--- config.mk ---
export PLATFORM = asap7
export DESIGN_NAME = stopwatch_bcd
export DESIGN_NICKNAME = d
export VERILOG_FILES = /design/src/rtl/stopwatch_bcd.sv
export SDC_FILE = /design/constraint.sdc
export NUM_CORES = 1
export LEC_CHECK = 0
export BUFFER_PORTS_ARGS = -buffer_cell BUFx2_ASAP7_75t_R
export CAP_MARGIN = 20
export CELL_PAD_IN_SITES_DETAIL_PLACEMENT = 2
export CELL_PAD_IN_SITES_GLOBAL_PLACEMENT = 2
export CORE_AREA = 1 1 10.1 10.3
export CORNER = TC
export CTS_BUF_LIST = BUFx16f_ASAP7_75t_R
export CTS_CLUSTER_SIZE = 10
export DETAILED_ROUTE_END_ITERATION = 6
export DIE_AREA = 0 0 11.1 11.3
export PLACE_DENSITY = 0.71
export SYNTH_ARGS = -nofsm -noshare
export SYNTH_HDL_FRONTEND = slang
export SYNTH_SLANG_ARGS = --single-unit
--- constraint.sdc ---
# times in ps, capacitances in fF
create_clock -name clk -period 275 [get_ports clk]
set_input_delay 13.75 -clock clk [delete_from_list [all_inputs] [get_ports clk]]
set_output_delay 13.75 -clock clk [all_outputs]
set_load 10 [all_outputs]
--- src/rtl/stopwatch_bcd.sv ---
// MM:SS.hh BCD stopwatch core with start/stop/clear control.
// Optional lap-hold display register when STOPWATCH_LAP_EN is defined.
module stopwatch_bcd #(
    parameter int MIN_MAX = 59
) (
    input  logic       clk,
    input  logic       rst_n,
    input  logic       hundrethSec,
    input  logic       start_stop,
    input  logic       clr,
`ifdef STOPWATCH_LAP_EN
    input  logic       lap,
`endif
    output logic [3:0] hund_o,
    output logic [3:0] hund_t,
    output logic [3:0] sec_o,
    output logic [3:0] sec_t,
    output logic [3:0] min_o,
    output logic [3:0] min_t,
    output logic       running,
    output logic       rollover
);

    typedef enum logic [1:0] {
        IDLE  = 2'd0,
        RUN   = 2'd1,
        PAUSE = 2'd2
    } state_t;

    localparam logic [3:0] MAX_T = 4'(MIN_MAX / 10);
    localparam logic [3:0] MAX_O = 4'(MIN_MAX % 10);
    // per-digit wrap limits, index 0 = hundredths ones
    localparam logic [5:0][3:0] LIM = {4'd9, 4'd9, 4'd5, 4'd9, 4'd9, 4'd9};

    state_t           state_q, state_d;
    logic [5:0][3:0]  cnt_q, cnt_d;
    logic             ss_q, clr_q;
    logic             ss_press, clr_press;
    logic             tick_en, at_max, wrap, carry;

    assign ss_press  = start_stop & ~ss_q;
    assign clr_press = clr & ~clr_q;
    assign tick_en   = (state_q == RUN) && hundrethSec;
    assign at_max    = (cnt_q[5] == MAX_T) && (cnt_q[4] == MAX_O)
                    && (cnt_q[3] == 4'd5) && (cnt_q[2] == 4'd9)
                    && (cnt_q[1] == 4'd9) && (cnt_q[0] == 4'd9);

    // held-through-reset buttons must not register as presses
    always_ff @(posedge clk or negedge rst_n) begin
        if (!rst_n) begin
            ss_q  <= 1'b1;
            clr_q <= 1'b1;
        end else begin
            ss_q  <= start_stop;
            clr_q <= clr;
        end
    end

    always_comb begin
        state_d = state_q;
        if (clr_press) begin
            state_d = IDLE;
        end else if (ss_press) begin
            unique case (state_q)
                IDLE:    state_d = RUN;
                RUN:     state_d = PAUSE;
                PAUSE:   state_d = RUN;
                default: state_d = IDLE;
            endcase
        end
    end

    always_comb begin
        cnt_d = cnt_q;
        wrap  = 1'b0;
        carry = 1'b1;
        if (clr_press) begin
            cnt_d = '0;
        end else if (tick_en) begin
            if (at_max) begin
                cnt_d = '0;
                wrap  = 1'b1;
            end else begin
                for (int i = 0; i < 6; i++) begin
                    if (carry) begin
                        if (cnt_q[i] == LIM[i]) begin
                            cnt_d[i] = 4'd0;
                        end else begin
                            cnt_d[i] = cnt_q[i] + 4'd1;
                            carry    = 1'b0;
                        end
                    end
                end
            end
        end
    end

    always_ff @(posedge clk or negedge rst_n) begin
        if (!rst_n) begin
            state_q  <= IDLE;
            cnt_q    <= '0;
            rollover <= 1'b0;
        end else begin
            state_q  <= state_d;
            cnt_q    <= cnt_d;
            rollover <= wrap;
        end
    end

    assign running = (state_q == RUN);

`ifdef STOPWATCH_LAP_EN
    logic            lap_q, lap_press;
    logic            hold_q, hold_d;
    logic [5:0][3:0] disp_q;

    assign lap_press = lap & ~lap_q;

    always_comb begin
        hold_d = hold_q;
        if (clr_press) begin
            hold_d = 1'b0;
        end else if (lap_press && state_q == RUN) begin
            hold_d = ~hold_q;
        end
    end

    // display tracks the live count unless a lap hold is active
    always_ff @(posedge clk or negedge rst_n) begin
        if (!rst_n) begin
            lap_q  <= 1'b1;
            hold_q <= 1'b0;
            disp_q <= '0;
        end else begin
            lap_q  <= lap;
            hold_q <= hold_d;
            if (!hold_d) begin
                disp_q <= cnt_d;
            end
        end
    end

    assign {min_t, min_o, sec_t, sec_o, hund_t, hund_o} = disp_q;
`else
    assign {min_t, min_o, sec_t, sec_o, hund_t, hund_o} = cnt_q;
`endif

endmodule

==> results.json, run 1 <==
{
  "whs_endpoint": "clr_q",
  "setup-violations-final": 11,
  "grt_max_degree": 30,
  "violations": "negative setup slack",
  "synth_warnings": 1,
  "start_util_pct": 29.0,
  "reg2reg_to": "min_o[2]",
  "holdPathStages": 2,
  "drive_above_1_share_pct": 49.2,
  "dieWidth_microns": 11.1,
  "synth_fa_ha_area_share_pct": 0,
  "die_h_microns": 11.3,
  "synth_common_cells": "29 x DFFASRHQNx1, 20 x INVx1, 14 x AND2x2",
  "synth-xor-area-share_pct": 8.08,
  "clk_latency_ps": 39,
  "hold_class": "in -> reg",
  "combPwrFrac_pct": 17.1,
  "root_buffer": "BUFx16f",
  "grt_pass1_vias": 1804,
  "grt_pass1_wl_microns": 849,
  "place.gp.congestion": 0.498,
  "crit_required_ps": 296,
  "synth_comb_area_leader": "simple AND/OR/NAND/NOR gates",
  "path_clk_slew_ps": 10,
  "clkPwrFrac_pct": 57.2,
  "cts_max_path_buffers": 2,
  "die-area_sq_um": 125,
  "drc": 0,
  "ys_async_sr_fraction_pct": 100,
  "maxSlewViolCount": 0,
  "wl_microns": 524,
  "grt-ovfl-total": 0,
  "avgSynthCellArea_sq_um": 0.145,
  "pin_count": 31,
  "fmax_ghz": 3.46,
  "criticalPathCategory": "reg -> reg",
  "routedWlPerCell_microns": 1.58,
  "synthFlopType": "DFFASRHQNx1",
  "synth.distinct_cells": 33,
  "cp-end-kind": "flop",
  "synth.most_common_cell": "DFFASRHQNx1",
  "relSlewSlack_pct": 58.7,
  "multi_input_area_sq_um": 11.6,
  "cts_tree": "done",
  "max-vdd-ir-drop_mv": 3.00,
  "timing.final.crit_share_pct": 105,
  "layout.area.seq_sq_um": 11.0,
  "hpwl_microns": 402,
  "layout.nets": 268,
  "fillers": 518,
  "grt.total_usage_pct": 5.35,
  "synthTopCellsByArea": "DFFASRHQNx1 45%, XNOR2x2 6.6%, AND2x2 5.1%",
  "cap_violations": 0,
  "r2r.worst_path.cells": 7,
  "netlist_instances": 167,
  "power_uw": 325,
  "synth_seq_cells": 29,
  "htreeDepth": 2,
  "yosysTopAreaCellShare_pct": 45.4,
  "area_growth_pct": 42.8,
  "cpMostUsedCell": "OR4x1",
  "syn-cell-area_sq_um": 24.2,
  "p_int_uw": 229,
  "switchingPower_uw": 95.5,
  "power_frac_seq_pct": 25.7,
  "synth-compound-area-share_pct": 13.9,
  "port_buffers": 30,
  "min-delay-start": "clr",
  "r2r_start": "hund_t[1]",
  "finalCriticalPeriod_ps": 289,
  "hold_ws_ps": 1.60,
  "crit_fanout": 9,
  "cp.arrival_ps": 310,
  "timing_worst_slew_pin_value_ps": 132,
  "firstDrtPassIters": 2,
  "outcome": "finished, violations left",
  "switching_share_pct": 29.4,
  "cpMaxStageDelayCell": "DFFASRHQNx1",
  "slowest_delay_ps": 63,
  "ant_nets": 0,
  "synth_top_cell_by_area": "DFFASRHQNx1",
  "finClkSkew_ps": 2.30,
  "place_ws_ps": -18.7,
  "powerDensity_mw_per_mm2": 9400,
  "coreArea_sq_um": 83.3,
  "rsz0062_at_grt": "yes",
  "dr_total_vias": 1799,
  "antenna_cells": 0,
  "viasPerCell": 5.42,
  "r2r_slack_ps": -14,
  "path_cells": "INVx2 > OR4x2 > OR4x1 > BUFx6f > OR4x1 > XNOR2x1 > AND2x4",
  "clock_sinks": 29,
  "finalHoldViolCount": 0,
  "yosysSeqAreaShare_pct": 45.4,
  "power_leakage_uw": 0.0326,
  "drt_iter0_markers": 38,
  "rows": 34,
  "synthSimpleGateAreaFrac_pct": 25.1,
  "numCtsBuffers": 5,
  "worst_slack_ps": -13.8,
  "startpoint_type": "flop"
}
==> stage by stage <==
stage | TNS [ps] | std cells | area, sq um | util, %
floorplan | -387 | 195 | 25.5 | -
global placement | -81.7 | 317 | 32.0 | 38.4
detailed placement | -124 | 317 | 32.0 | 38.4
CTS | -90.3 | 332 | 34.5 | 41.4
global route | -151 | 332 | 34.5 | 41.5
finish | -81.2 | 332 | 34.5 | 41.5
==> power groups by stage <==
stage	clock (uW)	sequential (uW)	combinational (uW)
final	186	83.4	55.4
after floorplan	0	85.6	36.8
after detailed placement	0	84.7	54.7
after global placement	0	84.6	54.3
after global routing	193	83.8	58.0
after CTS	188	83.5	56.0
==> routing by layer <==
metal	wire length (microns)	vias to the layer above	track usage [%]
M7	0	-	0
M6	0	0	0
M5	20	0	1.77
M4	23	20	2.03
M3	261	50	11.3
M2	218	1016	10.9
M1	-	713	-
==> layout make-up <==
type | instances | share of cell area [%]
tap | 68 | 5.74
inverter | 27 | 3.93
clock buffer | 5 | 4.64
timing repair buffer | 66 | 16.1
tie | 29 | 3.67
sequential | 29 | 31.8
multi-input combinational | 105 | 33.6
clock inverter | 3 | 0.507
==> worst max-delay path, delay by kind of cell (launching register included) <==
kind          cells  cell delay [ps]
flops             1               63
simple gates      4              152
buf+inv           2               38
xor+xnor          1               16
==> worst max-delay path by stage <==
stage	startpoint	to	slack, ps	cells after the start
after floorplan	hund_o[1]	min_o[2]	-43	7
after global placement	hund_o[1]	min_t[2]	-13	7
after detailed placement	hund_o[1]	min_t[2]	-19	7
after CTS	hund_o[1]	min_t[1]	-13	7
after global routing	hund_t[1]	min_o[2]	-20	7
final	hund_t[1]	min_o[2]	-14	7
==> state kept, by name (all words and copies together) (netlist names) <==
| signal | count |
|---|---|
| min_t | 4 |
| hund_t | 4 |
| ss_q | 1 |
| state_q | 2 |
| hund_o | 4 |
| sec_t | 4 |
| rollover | 1 |
| clr_q | 1 |
| min_o | 4 |
| sec_o | 4 |
==> kinds of logic after synthesis <==
kind of cell	after synthesis
other cells	1
xor+xnor	12
compound gates	30
flops	29
simple gates	63
buf+inv	32
==> cell usage in the layout (no fill, tap or decap), drive strengths merged, types with 4 or more instances in the layout <==
master,count
OA21,10
OR3,11
BUF,71
NAND2,7
TIEHI,29
AND3,6
NOR2,4
AND2,15
DFFASRHQN,29
INV,30
OAI21,5
XNOR2,12
OR4,9
AO21,7
==> repair_timing <==
item	in CTS	in global routing
setup endpoints to repair	13	13
setup buffers	3	0
resized for setup	1	1
hold buffers	4	0
pin swaps	6	3
hold endpoints to repair	5	0
Note: power is estimated with default switching activity, not from simulation.
==> run 2: changes to the inputs <==
CORE_AREA = 1 1 8.9 9.1   (was 1 1 10.1 10.3)
DIE_AREA = 0 0 9.9 10.1   (was 0 0 11.1 11.3)
PLACE_DENSITY = 0.85   (was 0.71)
clock period = 345 ps   (was 275 ps; I/O delays follow)
==> results.json, run 2 (synthesis results as in run 1) <==
{
  "timing.final.crit_share_pct": 92.1,
  "port_buffers": 30,
  "fmax_ghz": 3.15,
  "crit_required_ps": 365,
  "area_growth_pct": 29.4,
  "clk_latency_ps": 39,
  "cp.arrival_ps": 337,
  "fillers": 403,
  "ant_nets": 0,
  "place.gp.congestion": 0.514,
  "cap_violations": 0,
  "numCtsBuffers": 5,
  "finalCriticalPeriod_ps": 318,
  "finalHoldViolCount": 0,
  "drc": 0,
  "worst_slack_ps": 27.3,
  "cts_setup_buffers": 0,
  "power_leakage_uw": 0.0262,
  "viasPerCell": 5.90,
  "timing_worst_slew_pin_value_ps": 132,
  "die-area_sq_um": 100,
  "htreeDepth": 2,
  "multi_input_area_sq_um": 11.4,
  "final_cell_area_sq_um": 31.3,
  "rsz0062_at_grt": "no",
  "place_ws_ps": 30.3,
  "cts_hold_buf": 3,
  "tns_ps": 0,
  "drive_above_1_share_pct": 41.5,
  "firstDrtPassIters": 2,
  "grt_pass1_wl_microns": 856,
  "cts_resized": 0,
  "mostFrequentLayoutCells": "33 x BUFx2, 29 x DFFASRHQNx1, 29 x TIEHIx1, 21 x INVx1, 14 x AND2x2",
  "grt-ovfl-total": 0,
  "coreArea_sq_um": 61.3,
  "placedCellCount": 284,
  "max-vdd-ir-drop_mv": 2.78,
  "startpoint_type": "flop",
  "start_util_pct": 39.5,
  "grt_max_degree": 30,
  "root_buffer": "BUFx16f",
  "finClkSkew_ps": 2.13,
  "path_clk_slew_ps": 9,
  "wl_microns": 506,
  "powerDensity_mw_per_mm2": 8000,
  "final_common_cell": "BUFx2",
  "crit_fanout": 10,
  "criticalPathCategory": "reg -> reg",
  "setup-violations-final": 0,
  "layout.nets": 241,
  "final_cells": 294,
  "clock_sinks": 29,
  "cts_tree": "done",
  "maxSlewViolCount": 0,
  "dpl-instance-area_sq_um": 29.4,
  "hpwl_microns": 382,
  "pin_count": 31,
  "layout.area.seq_sq_um": 11.0,
  "drt_iter0_markers": 52,
  "die_h_microns": 10.1,
  "dr_total_vias": 1734,
  "rows": 29,
  "cp-end-kind": "flop",
  "hold_class": "in -> async",
  "relSlewSlack_pct": 58.8,
  "dieWidth_microns": 9.90,
  "routedWlPerCell_microns": 1.72,
  "grt_pass1_vias": 1757,
  "antenna_cells": 0,
  "grt.total_usage_pct": 6.74,
  "outcome": "complete, no violations",
  "cts_max_path_buffers": 2
}
run 2: cell count changes in the layout (fill, tap and decap cells not counted), sizes merged:
| cell | before | now |
|---|---|---|
| INV | 30 | 29 |
| BUF | 71 | 44 |
run 2: final timing paths:
check,from,end,slack [ps],cells after the start
worst max-delay path,hund_o[1],min_o[1],27,6
worst min-delay path,rst_n,hund_t[2],0.9,1
worst max register to register,hund_o[1],min_o[1],27,6
worst min register to register,sec_o[2],sec_o[2],76,2
max in group asynchronous,rst_n,ss_q,282,1
min in group clk,clr,clr_q,5,2
run 2: power by group:
group / total [uW] / internal, uW / switching (uW)
registers: 68.0 / 63.8 / 4.26
logic: 37.9 / 13.0 / 24.9
clock network: 144 / 101 / 43.5
run 2: worst max-delay path: stages, from the launching register on:
cell	delay, ps
DFFASRHQNx1	76
INVx4	13
OR4x2	47
OR4x1	67
NOR2x1	31
AND5x1	45
AO21x1	18
run 2: final cells by class:
type                    instances  share of cell area [%]
repair buffers                 39                    9.36
clock buffers                   5                    5.12
clock inverters                 2                   0.326
inverters                      27                    4.19
well taps                      58                    5.40
flip-flops and latches         29                    35.1
tie cells                      29                    4.05
multi-input cells             105                    36.4
run 2: through the flow:
| step | utilization (%) | hold slack [ps] | total power [uW] |
|---|---|---|---|
| 2_1_floorplan | - | -9.42 | 97.6 |
| 3_3_place_gp | 47.9 | 24.8 | 106 |
| 3_5_place_dp | 47.9 | 25.0 | 106 |
| 4_1_cts | 51.1 | 3.43 | 252 |
| 5_1_grt | 51.1 | 4.26 | 258 |
| 6_report | 51.1 | 0.852 | 250 |
run 2: metal layers:
metal | wire length, microns | GRT usage (%) | up-vias
M6 | 0 | 0 | 0
M4 | 31 | 2.60 | 17
M7 | 0 | 0 | -
M5 | 14 | 2.03 | 0
M2 | 195 | 14.0 | 988
M1 | - | - | 660
M3 | 264 | 14.3 | 69
==> run 3: changes to the inputs <==
ABC_AREA = 1   (was default)
CORE_AREA = 1 1 9.5 9.7   (was 1 1 8.9 9.1)
DIE_AREA = 0 0 10.5 10.7   (was 0 0 9.9 10.1)
==> results.json, run 3 <==
{
  "drc": 0,
  "netlist_instances": 205,
  "final_cells": 334,
  "htreeDepth": 2,
  "cts_hold_buf": 3,
  "combPwrFrac_pct": 41.8,
  "cts_max_path_buffers": 2,
  "drt-m2-wl_microns": 221,
  "drive_above_1_share_pct": 34.9,
  "numCtsBuffers": 5,
  "max-vdd-ir-drop_mv": 2.93,
  "ant_nets": 0,
  "die_h_microns": 10.7,
  "grt_pass1_vias": 1918,
  "path_cells": "INVx5 > NOR2x2 > NAND2x2 > NOR2x1 > AO21x2 > NAND2x2 > NAND2x1 > OAI21x1",
  "synth-compound-area-share_pct": 16.7,
  "power_frac_seq_pct": 26.8,
  "routedWlPerCell_microns": 1.64,
  "startpoint_type": "flop",
  "power_leakage_uw": 0.0255,
  "synth_seq_cells": 29,
  "powerDensity_mw_per_mm2": 13600,
  "relSlewSlack_pct": 56.7,
  "port_buffers": 30,
  "finClkSkew_ps": 2.24,
  "avgSynthCellArea_sq_um": 0.135,
  "setup-violations-final": 0,
  "cp-end-kind": "flop",
  "synth_warnings": 1,
  "crit_required_ps": 365,
  "p_int_uw": 269,
  "yosysSeqAreaShare_pct": 39.7,
  "synthSimpleGateAreaFrac_pct": 30.6,
  "dieWidth_microns": 10.5,
  "synth.most_common_cell": "INVx1",
  "criticalPathCategory": "reg -> reg",
  "drt_iter0_markers": 38,
  "start_util_pct": 39.3,
  "outcome": "complete, no violations",
  "ys_async_sr_fraction_pct": 100,
  "viasPerCell": 5.77,
  "antenna_cells": 0,
  "switchingPower_uw": 203,
  "switching_share_pct": 43.0,
  "path_clk_slew_ps": 10,
  "pin_count": 31,
  "wl_microns": 548,
  "multi_input_area_sq_um": 14.4,
  "place.gp.congestion": 0.534,
  "m4_length_microns": 33,
  "synth-xor-area-share_pct": 4.63,
  "maxSlewViolCount": 0,
  "cts_resized": 0,
  "clkPwrFrac_pct": 31.4,
  "final_common_cell": "BUFx2",
  "cp.arrival_ps": 286,
  "synthTopCellsByArea": "DFFASRHQNx1 40%, NAND2x1 5.7%, OAI21x1 5.1%",
  "cpMostUsedCell": "NAND2x2",
  "firstDrtPassIters": 3,
  "hold_class": "in -> async",
  "cpMaxStageDelayCell": "DFFASRHQNx1",
  "finalCriticalPeriod_ps": 266,
  "rows": 31,
  "layout.nets": 276,
  "syn-cell-area_sq_um": 27.7,
  "die-area_sq_um": 112,
  "fillers": 491,
  "hpwl_microns": 414,
  "grt_max_degree": 30,
  "final_cell_area_sq_um": 34.7,
  "timing.final.crit_share_pct": 77.2,
  "synthFlopType": "DFFASRHQNx1",
  "clock_sinks": 29,
  "synth_common_cells": "30 x INVx1, 29 x DFFASRHQNx1, 18 x NAND2x1",
  "wl_m3_microns": 278,
  "final_util_pct": 49.2,
  "clk_latency_ps": 40,
  "mostFrequentLayoutCells": "34 x BUFx2, 31 x INVx1, 29 x DFFASRHQNx1, 29 x TIEHIx1, 18 x NAND2x1",
  "crit_fanout": 8,
  "rsz0062_at_grt": "no",
  "synth_top_cell_by_area": "DFFASRHQNx1",
  "cap_violations": 0,
  "hold_ws_ps": 0.136,
  "synth_comb_area_leader": "simple AND/OR/NAND/NOR gates",
  "root_buffer": "BUFx16f",
  "cts_tree": "done",
  "slowest_delay_ps": 80,
  "finalHoldViolCount": 0,
  "grt.total_usage_pct": 6.41,
  "placedCellCount": 322,
  "layout.area.seq_sq_um": 11.0,
  "tns_ps": 0,
  "cts_setup_buffers": 0,
  "yosysTopAreaCellShare_pct": 39.7,
  "synth.distinct_cells": 30,
  "synth_fa_ha_area_share_pct": 0,
  "area_growth_pct": 25.3,
  "timing_worst_slew_pin_value_ps": 139,
  "coreArea_sq_um": 70.5,
  "fmax_ghz": 3.76,
  "grt-ovfl-total": 0,
  "grt_pass1_wl_microns": 915,
  "dr_total_vias": 1927,
  "dpl-instance-area_sq_um": 32.6
}
run 3: changes by cell type after synthesis, moves of 4 or more:
cell and change:
NAND2x2 +8, AO21x2 +4, XOR2x2 +7, AOI21x1 +5, OAI21x1 +7, AO21x1 +4
NOR2x2 +4, NAND2x1 +11, INVx1 +10, NOR2x1 +11, XNOR2x2 -9
run 3: routing by layer:
layer  global-route usage, %  up-vias  share of wire, %
M4                      2.27       21               6.0
M3                      13.1       58                51
M2                      14.0     1099                40
M1                         -      749                 -
M6                         0        0                 0
M5                      1.87        0               2.9
M7                         0        -                 0
run 3: area by class of cell:
type | instances | share of cell area, %
repair buffers | 36 | 7.65
clock inverters | 3 | 0.462
clock buffers | 5 | 4.62
inverters | 37 | 5.21
well taps | 62 | 5.21
tie cells | 29 | 3.66
multi-input cells | 133 | 41.5
flip-flops and latches | 29 | 31.7
run 3: final timing paths:
| kind | cells after the start | slack [ps] | startpoint | end |
|---|---|---|---|---|
| max in group asynchronous | 1 | 277 | rst_n | ss_q |
| max reg2reg | 8 | 79 | hund_o[1] | min_o[1] |
| min reg2reg | 1 | 74 | sec_o[0] | sec_o[0] |
| min | 1 | 0.1 | rst_n | sec_t[2] |
| min in group clk | 3 | 16 | start_stop | ss_q |
| max | 8 | 79 | hund_o[1] | min_o[1] |
run 3: cell families (layout without fill, tap and decap cells):
kind of cell / after synthesis / after routing
simple gates: 81 / 81
compound gates: 44 / 44
flops: 29 / 29
buf+inv: 42 / 81
xor+xnor: 8 / 8
other cells: 1 / 29
run 3: power groups by stage:
stage | combinational, uW | clock (uW) | sequential, uW
floorplan | 176 | 0 | 119
global placement | 195 | 0 | 127
detailed placement | 197 | 0 | 128
CTS | 199 | 149 | 127
global route | 205 | 153 | 129
finish | 197 | 148 | 127
run 3: through the flow:
step | total power, uW | setup slack [ps]
after floorplan | 295 | 70.2
after global placement | 322 | 78.0
after detailed placement | 325 | 73.0
after CTS | 475 | 77.5
after global routing | 487 | 68.6
final | 472 | 78.8
run 3: worst max-delay path: cells and delay by family, from the launching register on:
family	cells	cell delay [ps]
compound gates	2	44
buf+inv	1	18
simple gates	5	103
flops	1	80
